--- config.mk ---
export PLATFORM = ihp-sg13g2
export DESIGN_NAME = time_set_ctrl
export DESIGN_NICKNAME = d
export VERILOG_FILES = /design/src/rtl/time_pkg.sv /design/src/rtl/time_field_step.sv /design/src/rtl/time_set_ctrl.sv
export SDC_FILE = /design/constraint.sdc
export NUM_CORES = 1
export LEC_CHECK = 0
export BUFFER_PORTS_ARGS = -buffer_cell sg13g2_buf_1
export CAP_MARGIN = 5
export CORE_MARGIN = 17
export CORE_UTILIZATION = 23
export DETAILED_ROUTE_END_ITERATION = 6
export SKIP_CTS_REPAIR_TIMING = 1
export SLEW_MARGIN = 25
export SYNTH_ARGS = -nofsm -noshare
export SYNTH_HDL_FRONTEND = slang
export SYNTH_SLANG_ARGS = --single-unit
--- constraint.sdc ---
create_clock -name clk -period 2.75 [get_ports clk]
set_input_delay 0.55 -clock clk [delete_from_list [all_inputs] [get_ports clk]]
set_output_delay 0.55 -clock clk [all_outputs]
set_load 0.05 [all_outputs]
--- src/rtl/time_pkg.sv ---
// time_pkg: shared field codes, slice positions, FSM states and field limits for the time-set writer.
package time_pkg;
  localparam logic [1:0] SEL_HOUR = 2'b00;
  localparam logic [1:0] SEL_MIN = 2'b01;
  localparam logic [1:0] SEL_SEC = 2'b11;
  localparam int HOUR_LSB = 14;
  localparam int MIN_LSB = 7;
  localparam int SEC_LSB = 0;
  localparam int DEF_HOUR_MAX = 23;
  localparam int DEF_MINSEC_MAX = 59;
  typedef enum logic [2:0] {IDLE, LOAD, EDIT, SETUP, STROBE, HOLD} state_t;
  function automatic logic [1:0] next_field(input logic [1:0] f);
    return f == SEL_HOUR ? SEL_MIN : SEL_SEC;
  endfunction
  function automatic logic [6:0] field_slice(input logic [20:0] t, input logic [1:0] f);
    return f == SEL_HOUR ? t[HOUR_LSB+:7] : f == SEL_MIN ? t[MIN_LSB+:7] : t[SEC_LSB+:7];
  endfunction
endpackage

--- src/rtl/time_field_step.sv ---
// time_field_step: wrap-around +/-1 of a field value; simultaneous up and down cancel out.
module time_field_step (
  input  logic [6:0] value_i,
  input  logic [6:0] limit_i,
  input  logic       up_i,
  input  logic       down_i,
  output logic [6:0] next_o
);
  always_comb
    next_o = (up_i & ~down_i) ? (value_i == limit_i ? 7'd0 : value_i + 7'd1) :
             (down_i & ~up_i) ? (value_i == 7'd0 ? limit_i : value_i - 7'd1) : value_i;
endmodule

--- src/rtl/time_set_ctrl.sv ---
// time_set_ctrl: button-driven edit session over hh:mm:ss that commits each confirmed field
// to the time register through a setup / IE pulse / hold sequence.
module time_set_ctrl
  import time_pkg::*;
#(
  parameter int IE_PULSE   = 2,
  parameter int TIMEOUT    = 50_000_000,
  parameter int HOUR_MAX   = DEF_HOUR_MAX,
  parameter int MINSEC_MAX = DEF_MINSEC_MAX
) (
  input  logic        clk,
  input  logic        rst_n,
  input  logic        btn_mode,
  input  logic        btn_up,
  input  logic        btn_down,
  input  logic        btn_ok,
  input  logic [20:0] t_cur,
  output logic        IE,
  output logic        enSet,
  output logic [1:0]  select,
  output logic [6:0]  D,
  output logic        editing,
  output logic        busy
);
  localparam int TW = $clog2(TIMEOUT + 1);
  localparam int SW = $clog2(IE_PULSE + 1);
  state_t          state_q;
  logic [1:0]      field_q, sel_q;
  logic [TW-1:0]   tcnt_q;
  logic [SW-1:0]   scnt_q;
  logic [6:0]      d_q, d_d, limit, slice;
  logic            ie_q, en_q, editing_q, busy_q, last;
  assign limit = field_q == SEL_HOUR ? 7'(HOUR_MAX) : 7'(MINSEC_MAX);
  assign slice = field_slice(t_cur, field_q);
  assign last  = field_q == SEL_SEC;
  time_field_step u_step (
    .value_i(d_q),
    .limit_i(limit),
    .up_i   (btn_up),
    .down_i (btn_down),
    .next_o (d_d)
  );
  always_ff @(posedge clk or negedge rst_n)
    if (!rst_n) begin
      state_q   <= IDLE;
      field_q   <= SEL_HOUR;
      sel_q     <= SEL_HOUR;
      d_q       <= '0;
      tcnt_q    <= '0;
      scnt_q    <= '0;
      ie_q      <= 1'b0;
      en_q      <= 1'b0;
      editing_q <= 1'b0;
      busy_q    <= 1'b0;
    end else
      case (state_q)
        IDLE: if (btn_mode) begin
          state_q <= LOAD;
          field_q <= SEL_HOUR;
        end
        LOAD: begin
          d_q       <= slice > limit ? limit : slice;
          sel_q     <= field_q;
          tcnt_q    <= '0;
          editing_q <= 1'b1;
          state_q   <= EDIT;
        end
        EDIT:
          if (btn_ok) begin
            state_q   <= SETUP;
            editing_q <= 1'b0;
            busy_q    <= 1'b1;
            en_q      <= 1'b1;
            tcnt_q    <= '0;
          end else if (btn_mode) begin
            editing_q <= 1'b0;
            tcnt_q    <= '0;
            field_q   <= next_field(field_q);
            state_q   <= last ? IDLE : LOAD;
          end else if (btn_up | btn_down) begin
            d_q    <= d_d;
            tcnt_q <= '0;
          end else if (tcnt_q == TW'(TIMEOUT - 1)) begin
            editing_q <= 1'b0;
            tcnt_q    <= '0;
            state_q   <= IDLE;
          end else tcnt_q <= tcnt_q + 1'b1;
        SETUP: begin
          ie_q    <= 1'b1;
          scnt_q  <= '0;
          state_q <= STROBE;
        end
        STROBE:
          if (scnt_q == SW'(IE_PULSE - 1)) begin
            ie_q    <= 1'b0;
            state_q <= HOLD;
          end else scnt_q <= scnt_q + 1'b1;
        HOLD: begin
          en_q    <= 1'b0;
          busy_q  <= 1'b0;
          field_q <= next_field(field_q);
          state_q <= last ? IDLE : LOAD;
        end
        default: state_q <= IDLE;
      endcase
  assign IE      = ie_q;
  assign enSet   = en_q;
  assign select  = sel_q;
  assign D       = d_q;
  assign editing = editing_q;
  assign busy    = busy_q;
endmodule

==> flow_summary.yaml, run 1 <==
outcome:
  status: "finished, final reports clean"
route:
  vias_per_cell: 6.52
  first_iter_violations: 184
  post_drt_wl_per_cell_microns: 23.7
  wl_metal4_microns: 171
  drtPass1Iterations: 4
  postRouteWirelength_mm: 10.1
  route.detailed.drc: 0
  wl_metal2_mm: 5.55
  postRouteAntennaNets: 0
  routed-via-count: 2779
  metal3_length_mm: 4.40
placed_design:
  port_buffers: 39
  dpl_worst_slack_ns: 0.731
  dp_hpwl_mm: 7.84
  place_area_sq_um: 5600
  gp_congestion: 0.444
pwr:
  leakagePower_nw: 1040
  ir_drop_mv: 4.32
  power_w: 0.00239
  p_per_area_nw_per_um2: 410
synth:
  syn_nets: 395
  yosysTopAreaCell: "dfrbpq_1"
  syn_avg_cell_area_sq_um: 14.4
  synthCells: 368
  synth_flop_cell: "dfrbpq_1"
  ys_top_cells_by_area: "dfrbpq_1, o21ai_1, nand2_1"
  synth_commonest_cells: "dfrbpq_1, nand2_1, o21ai_1"
  yosysWarnings: 1
  ys_seq_area_share_pct: 41.7
  synth_top_area_share_pct: 41.7
  ys_ff_latch: 45
  synthDistinctLibCells: 31
  syn_area_sq_um: 5290
sta:
  finalHoldWorstSlack_ns: 0.284
  finalCritPeriodShare_pct: 67.0
  timing.setup.tns_ns: 0
  maxSlewViolCount: 0
  drv_fanout: 0
  min_period_ns: 1.84
  hold_violations: 0
  relSlewSlack_pct: 86.9
  setup_viol: 0
  fin_skew_ns: 0.00146
  max_clock_freq_mhz: 543
  setup_ws_ns: 0.907
  worst_pin_slew_ns: 0.327
  rsz0062_at_grt: "no"
worst_setup_path:
  r2r-start: "tcnt_q[0]"
  crit_path_start_kind: "input port"
  crit_required_ns: 2.79
  path_max_fanout: 8
  ff2ff_path_depth: 7
  r2r_setup_slack_ns: 1.10
  r2r-end: "tcnt_q[7]"
  worstPathArrival_ns: 1.88
  cp-end-kind: "flip-flop"
  criticalPathCategory: "in2reg"
hold_path:
  holdCritPathClass: "reg2reg"
  whs_path_depth: 2
  hp-start: "scnt_q[1]"
  min_to: "scnt_q[1]"
die:
  dieArea_sq_um: 34500
  dieHeight_microns: 186
  io-pin-count: 40
  n_tap_cell: 0
  design.core.area_sq_um: 22300
  num_rows: 39
  die_w_microns: 186
  initial_utilization_pct: 23.7
cells_and_area:
  n_antenna_cell: 0
  syn2layout_area_growth_pct: 10.3
  layout.nets: 452
  register_area_sq_um: 2200
  stdcell_area_sq_um: 5830
  final_layout_size_suffix_gt1_share_pct: 3.99
  fill_cells: 1553
  multiInputGateArea_sq_um: 2880
grt:
  gr-total-overflow: 0
  antenna_found_initial: 0
  track_usage_pct: 4.11
  grt_first_pass_wirelength_mm: 16.9
  grt_max_degree: 9
  grt_pass1_vias: 2794
clock_tree:
  root_buffer: "buf_8"
  clk_latency_ns: 0.17
  cts_tree: "built"
  cts_buffers: 9
  clk_pin_slew_ns: 0.03
  h-tree-depth: 3
  clockBufferDepth: 2
  clock-sinks: 45
run:
  drv_cap: 0
routing by layer:
layer | global-route usage, % | vias to the layer above | part of all wire [%]
Metal3 | 6.22 | 43 | 43
Metal4 | 0 | 2 | 1.7
Metal5 | 0 | - | 0
Metal2 | 10.7 | 1282 | 55
Metal1 | - | 1452 | -
critical path, stage by stage:
cell      delay [ns]
buf_1           0.09
nor3_1          0.18
nand3_1         0.30
nand2b_2        0.26
nor2_2          0.18
nor2_2          0.06
buf_1           0.16
nor3_1          0.11
logic make-up after synthesis:
family          count (synthesis)  share of synthesized area (%)
compound gates                 85                           16.1
simple gates                  188                           32.1
buf+inv                        29                           3.91
mux                             7                           2.40
xor+xnor                       14                           3.84
flops                          45                           41.7
final cells by class:
class,instances,share of cell area [%]
flip-flops and latches,45,37.8
clock inverters,3,0.280
multi-input cells,294,49.3
clock buffers,9,3.64
repair buffers,62,7.75
inverters,13,1.21
stage by stage:
stage          instances  utilization [%]
4_1_cts              426             26.2
2_1_floorplan        368                -
3_3_place_gp         414             25.1
6_report             426             26.2
5_1_grt              426             26.2
3_5_place_dp         414             25.1
power breakdown:
part | internal [W] | switching (W)
logic | 0.000297 | 0.000564
clock network | 0.000243 | 0.000160
registers | 0.00105 | 0.0000818
sequential cells by signal (all words and copies together) (netlist names):
signal / flops
busy: 1
select: 2
tcnt_q: 26
scnt_q: 2
D: 7
state_q: 3
IE: 1
field_q: 2
editing: 1
cell usage in the layout, fill, tap and decap left out:
cell,Yosys,layout
buf_1,13,61
dfrbpq_1,45,45
nand2_1,45,45
o21ai_1,40,40
nand3_1,27,27
nor2_1,27,27
a21oi_1,21,21
inv_1,13,16
nand2b_1,15,15
nor3_1,14,14
nor2b_1,14,14
nand4_1,12,12
a22oi_1,11,11
xor2_1,11,11
and2_1,10,10
buf_8,1,9
a21o_1,7,7
mux2_1,7,7
a221oi_1,6,6
and4_1,5,5
or2_1,5,5
and3_1,3,3
xnor2_1,3,3
nand3b_1,2,2
or4_1,2,2
nor4_2,2,2
nor2_2,2,2
nand2b_2,1,1
nand2_2,1,1
nor3_2,1,1
buf_2,2,1
how the worst max path moves through the flow:
stage                start          to  slack [ns]  cells past startpoint
CTS                 btn_ok  tcnt_q[12]        0.93                      8
global route        btn_ok  tcnt_q[12]        0.72                      8
global placement    btn_ok  tcnt_q[12]        0.81                      8
finish              btn_ok  tcnt_q[12]        0.91                      8
detailed placement  btn_ok  tcnt_q[12]        0.73                      8
floorplan           btn_ok   tcnt_q[1]        1.25                      8
(Power assumes the default switching activity.)
==> inputs of run 2 (changes only) <==
Clock period 2.75 ns to 1.75 ns, I/O delays scaled along.
==> run 2 against run 1 <==
Net effect:
- first-iteration DRC count is 22% lower
- clock power grew 58%
- routed wire length is 0.75% higher
- non-clock buffer count increased by 7
==> flow_summary.yaml, run 2 (synthesis results as in run 1) <==
pwr:
  ir_drop_mv: 12.1
  power_frac_seq_pct: 46.6
  clkPwrFrac_pct: 16.9
  pwr-share-comb_pct: 36.5
  leakagePower_nw: 1040
  power_w: 0.00378
  p_switching_w: 0.00128
  swShare_pct: 33.9
  p_per_area_nw_per_um2: 643
  p_int_w: 0.00250
sta:
  finalCritPeriodShare_pct: 83.9
  drv_fanout: 0
  worst_pin_slew_ns: 0.290
  maxSlewViolCount: 0
  relSlewSlack_pct: 88.4
  min_period_ns: 1.47
  setup_viol: 0
  rsz0062_at_grt: "no"
  setup_ws_ns: 0.282
  hold_violations: 0
  timing.setup.tns_ns: 0
  fin_skew_ns: 0.00194
  max_clock_freq_mhz: 681
clock_tree:
  cts_tree: "built"
  h-tree-depth: 3
  root_buffer: "buf_8"
  clockBufferDepth: 2
  clk_latency_ns: 0.17
  cts_buffers: 9
  clk_pin_slew_ns: 0.03
  clock-sinks: 45
grt:
  grt_first_pass_wirelength_mm: 16.9
  track_usage_pct: 4.12
  grt_max_degree: 9
  antenna_found_initial: 0
  grt_pass1_vias: 2830
  gr-total-overflow: 0
die:
  io-pin-count: 40
  num_rows: 39
  die_w_microns: 186
  dieArea_sq_um: 34500
  n_tap_cell: 0
  initial_utilization_pct: 23.7
  dieHeight_microns: 186
  design.core.area_sq_um: 22300
route:
  postRouteAntennaNets: 0
  postRouteWirelength_mm: 10.2
  route.detailed.drc: 0
  post_drt_wl_per_cell_microns: 23.5
  routed-via-count: 2836
  drtPass1Iterations: 4
  vias_per_cell: 6.55
  first_iter_violations: 143
cells_and_area:
  top_register: "tcnt_q"
  register_area_sq_um: 2200
  final_core_util_pct: 26.4
  multiInputGateArea_sq_um: 2880
  largest_reg_flops: 26
  final_cell_mix: "buf_1, dfrbpq_1, nand2_1"
  layout.nets: 459
  n_antenna_cell: 0
  final_layout_size_suffix_gt1_share_pct: 4.16
  fill_cells: 1549
  stdcell_area_sq_um: 5880
  syn2layout_area_growth_pct: 11.3
  mostFrequentLayoutCell: "buf_1"
worst_setup_path:
  crit_path_start_kind: "flip-flop"
  worstPathArrival_ns: 1.52
  path_max_fanout: 7
  crit_required_ns: 1.80
  cp-end-kind: "flip-flop"
  criticalPathCategory: "reg2reg"
placed_design:
  port_buffers: 39
  dpl_worst_slack_ns: 0.163
  dp_hpwl_mm: 8.17
  gp_congestion: 0.445
  place_area_sq_um: 5660
hold_path:
  holdCritPathClass: "reg2reg"
run:
  drv_cap: 0
outcome:
  status: "finished, final reports clean"
-- run 2: changes by cell type in the layout (fill, tap and decap cells not counted), sizes merged --
cell / delta
buf: +7
-- run 2: final timing paths --
check | start | to | slack [ns] | cells past startpoint
worst max-delay path | tcnt_q[0] | tcnt_q[17] | 0.28 | 7
worst min-delay path | scnt_q[1] | scnt_q[1] | 0.28 | 2
worst max register to register | tcnt_q[0] | tcnt_q[17] | 0.28 | 7
worst min register to register | scnt_q[1] | scnt_q[1] | 0.28 | 2
max in group asynchronous | rst_n | D[6] | 0.89 | 3
min in group asynchronous | rst_n | state_q[2] | 0.51 | 1
-- run 2: per-stage QoR --
stage               hold WS (ns)  std cells
CTS                        0.284        433
finish                     0.282        433
global route               0.299        433
detailed placement         0.275        421
global placement           0.272        421
floorplan                  0.257        368
-- run 2: metal layers --
layer   global-route usage, %  routed length (microns)
Metal3                   6.24                     4420
Metal4                      0                      317
Metal2                   10.7                     5460
Metal5                      0                        0
-- run 2: worst max-delay path, stage by stage, from the launching register on --
cell and delay, ns:
dfrbpq_1 0.23, and4_1 0.25, nand3_1 0.21, buf_1 0.16
nor3_2 0.18, nand3_1 0.14, xor2_1 0.12, nor2_1 0.05
-- run 2: final cells by class --
type	count	area share (%)
clock buffers	9	3.61
flip-flops and latches	45	37.5
clock inverters	3	0.278
inverters	13	1.20
multi-input cells	294	48.9
repair buffers	69	8.57
-- run 2: power groups by stage --
stage	registers [W]	clock network, W	logic (W)
global route	0.00178	0.000688	0.00153
finish	0.00176	0.000640	0.00138
CTS	0.00176	0.000652	0.00138
global placement	0.00177	0	0.00135
detailed placement	0.00178	0	0.00137
floorplan	0.00192	0	0.000854
==> inputs of run 3 (changes only) <==
Clock period 1.75 ns to 1.3 ns, I/O delays scaled along.
==> run 3 against run 2 <==
Net effect:
- non-clock buffer count up 56
- sequential power increased by 36%
- critical endpoint is now state_q[1]
- routed wire length increased by 14%
- power up 42%
- flip-flop and latch count unchanged
- worst setup slack lost 0.24 ns
- critical path type unchanged
==> flow_summary.yaml, run 3 (synthesis results as in run 1) <==
outcome:
  status: "finished, final reports clean"
worst_setup_path:
  path_buf_inv: 2
  crit_family: "simple AND/OR/NAND/NOR gates"
  crit_path_frequent_cell: "buf_1"
  path_max_fanout: 4
  worstPathArrival_ns: 1.30
  cpMaxStageDelayCell: "dfrbpq_1"
  cp-end-kind: "flip-flop"
  cp_slowest_stage_delay_ns: 0.21
  cp_cell_sequence: "nand2_1 > or2_1 > nor4_2 > buf_1 > buf_1 > a21o_1 > nand3_1"
  crit_path_start_kind: "flip-flop"
  criticalPathCategory: "reg2reg"
  crit_required_ns: 1.35
pwr:
  power_w: 0.00539
  p_per_area_nw_per_um2: 834
  leakagePower_nw: 1010
  ir_drop_mv: 10.1
route:
  first_iter_violations: 178
  postRouteAntennaNets: 0
  drtPass1Iterations: 4
  route.detailed.drc: 0
  postRouteWirelength_mm: 11.6
  post_drt_wl_per_cell_microns: 23.5
  routed-via-count: 3014
  vias_per_cell: 6.11
cells_and_area:
  top_register: "tcnt_q"
  final_cell_mix: "buf_1, nand2_1, dfrbpq_1"
  stdcell_area_sq_um: 6460
  final_core_util_pct: 29.0
  layout.nets: 515
  fill_cells: 1515
  multiInputGateArea_sq_um: 2940
  final_layout_size_suffix_gt1_share_pct: 9.33
  largest_reg_flops: 26
  mostFrequentLayoutCell: "buf_1"
  syn2layout_area_growth_pct: 22.2
  n_antenna_cell: 0
  register_area_sq_um: 2210
grt:
  grt_max_degree: 9
  grt.metal4_usage_pct: 0
  metal2_usage_pct: 12.3
  grt_use_metal3_pct: 6.68
  busiest_layer: "Metal2"
  track_usage_pct: 4.59
  antenna_found_initial: 0
  gr-total-overflow: 0
  grt_pass1_vias: 3002
  grt_first_pass_wirelength_mm: 18.5
sta:
  setup_viol: 0
  finalCritPeriodShare_pct: 96.9
  fin_skew_ns: 0.00513
  max_clock_freq_mhz: 794
  maxSlewViolCount: 0
  relSlewSlack_pct: 89.4
  timing.setup.tns_ns: 0
  min_period_ns: 1.26
  worst_pin_slew_ns: 0.266
  rsz0062_at_grt: "yes"
  drv_fanout: 0
  hold_violations: 0
clock_tree:
  root_buffer: "buf_8"
  clockBufferDepth: 2
  cts_tree: "built"
  h-tree-depth: 3
  clk_pin_slew_ns: 0.03
  cts_buffers: 9
  clk_latency_ns: 0.18
  clock-sinks: 45
die:
  initial_utilization_pct: 23.7
  dieArea_sq_um: 34500
  num_rows: 39
  io-pin-count: 40
  dieHeight_microns: 186
  design.core.area_sq_um: 22300
  die_w_microns: 186
  n_tap_cell: 0
placed_design:
  gp_congestion: 0.477
  port_buffers: 39
  place_area_sq_um: 5980
  dp_hpwl_mm: 9.10
run:
  drv_cap: 0
hold_path:
  holdCritPathClass: "reg2reg"
-- run 3: cell count changes in the layout (fill, tap and decap cells not counted), sizes merged --
cell	before	now
buf	78	138
-- run 3: per-layer routing --
metal	share of wire, %	wire length [microns]	vias up
Metal1	-	-	1577
Metal4	4.1	476	0
Metal5	0	0	-
Metal3	41	4780	83
Metal2	55	6340	1354
-- run 3: area by class of cell --
type / count / share of cell area, %
Clock buffer: 13 / 3.74
Timing Repair Buffer: 125 / 15.2
Inverter: 13 / 1.10
Sequential cell: 45 / 34.2
Multi-Input combinational cell: 294 / 45.4
Clock inverter: 3 / 0.253
-- run 3: final timing paths --
path	startpoint	endpoint	slack (ns)	cells past startpoint
setup / recovery	tcnt_q[13]	state_q[1]	0.04	7
hold / removal	scnt_q[1]	scnt_q[1]	0.29	2
setup reg to reg	tcnt_q[13]	state_q[1]	0.04	7
hold reg to reg	scnt_q[1]	scnt_q[1]	0.29	2
max in group asynchronous	rst_n	D[3]	0.58	2
min in group asynchronous	rst_n	tcnt_q[25]	0.55	2
-- run 3: worst register-to-register path, delay by kind of cell, from the launching register on --
kind / cells / stage delay (ns)
AOI/OAI and AO/OA: 1 / 0.13
DFF: 1 / 0.21
and+or+nand+nor: 4 / 0.62
buffers and inverters: 2 / 0.19
-- run 3: metrics by stage --
step | hold WS (ns) | cells | setup slack, ns
6_report | 0.286 | 493 | 0.0407
2_1_floorplan | 0.257 | 368 | 0.000850
3_3_place_gp | 0.269 | 459 | 0.0203
4_1_cts | 0.286 | 475 | -0.000880
3_5_place_dp | 0.279 | 459 | -0.00929
5_1_grt | 0.309 | 493 | -0.0532
-- run 3: where the power goes --
group	total (W)	internal, W	switching [W]
Clock	0.000921	0.000550	0.000370
Combinational	0.00207	0.000791	0.00128
Sequential	0.00240	0.00222	0.000181
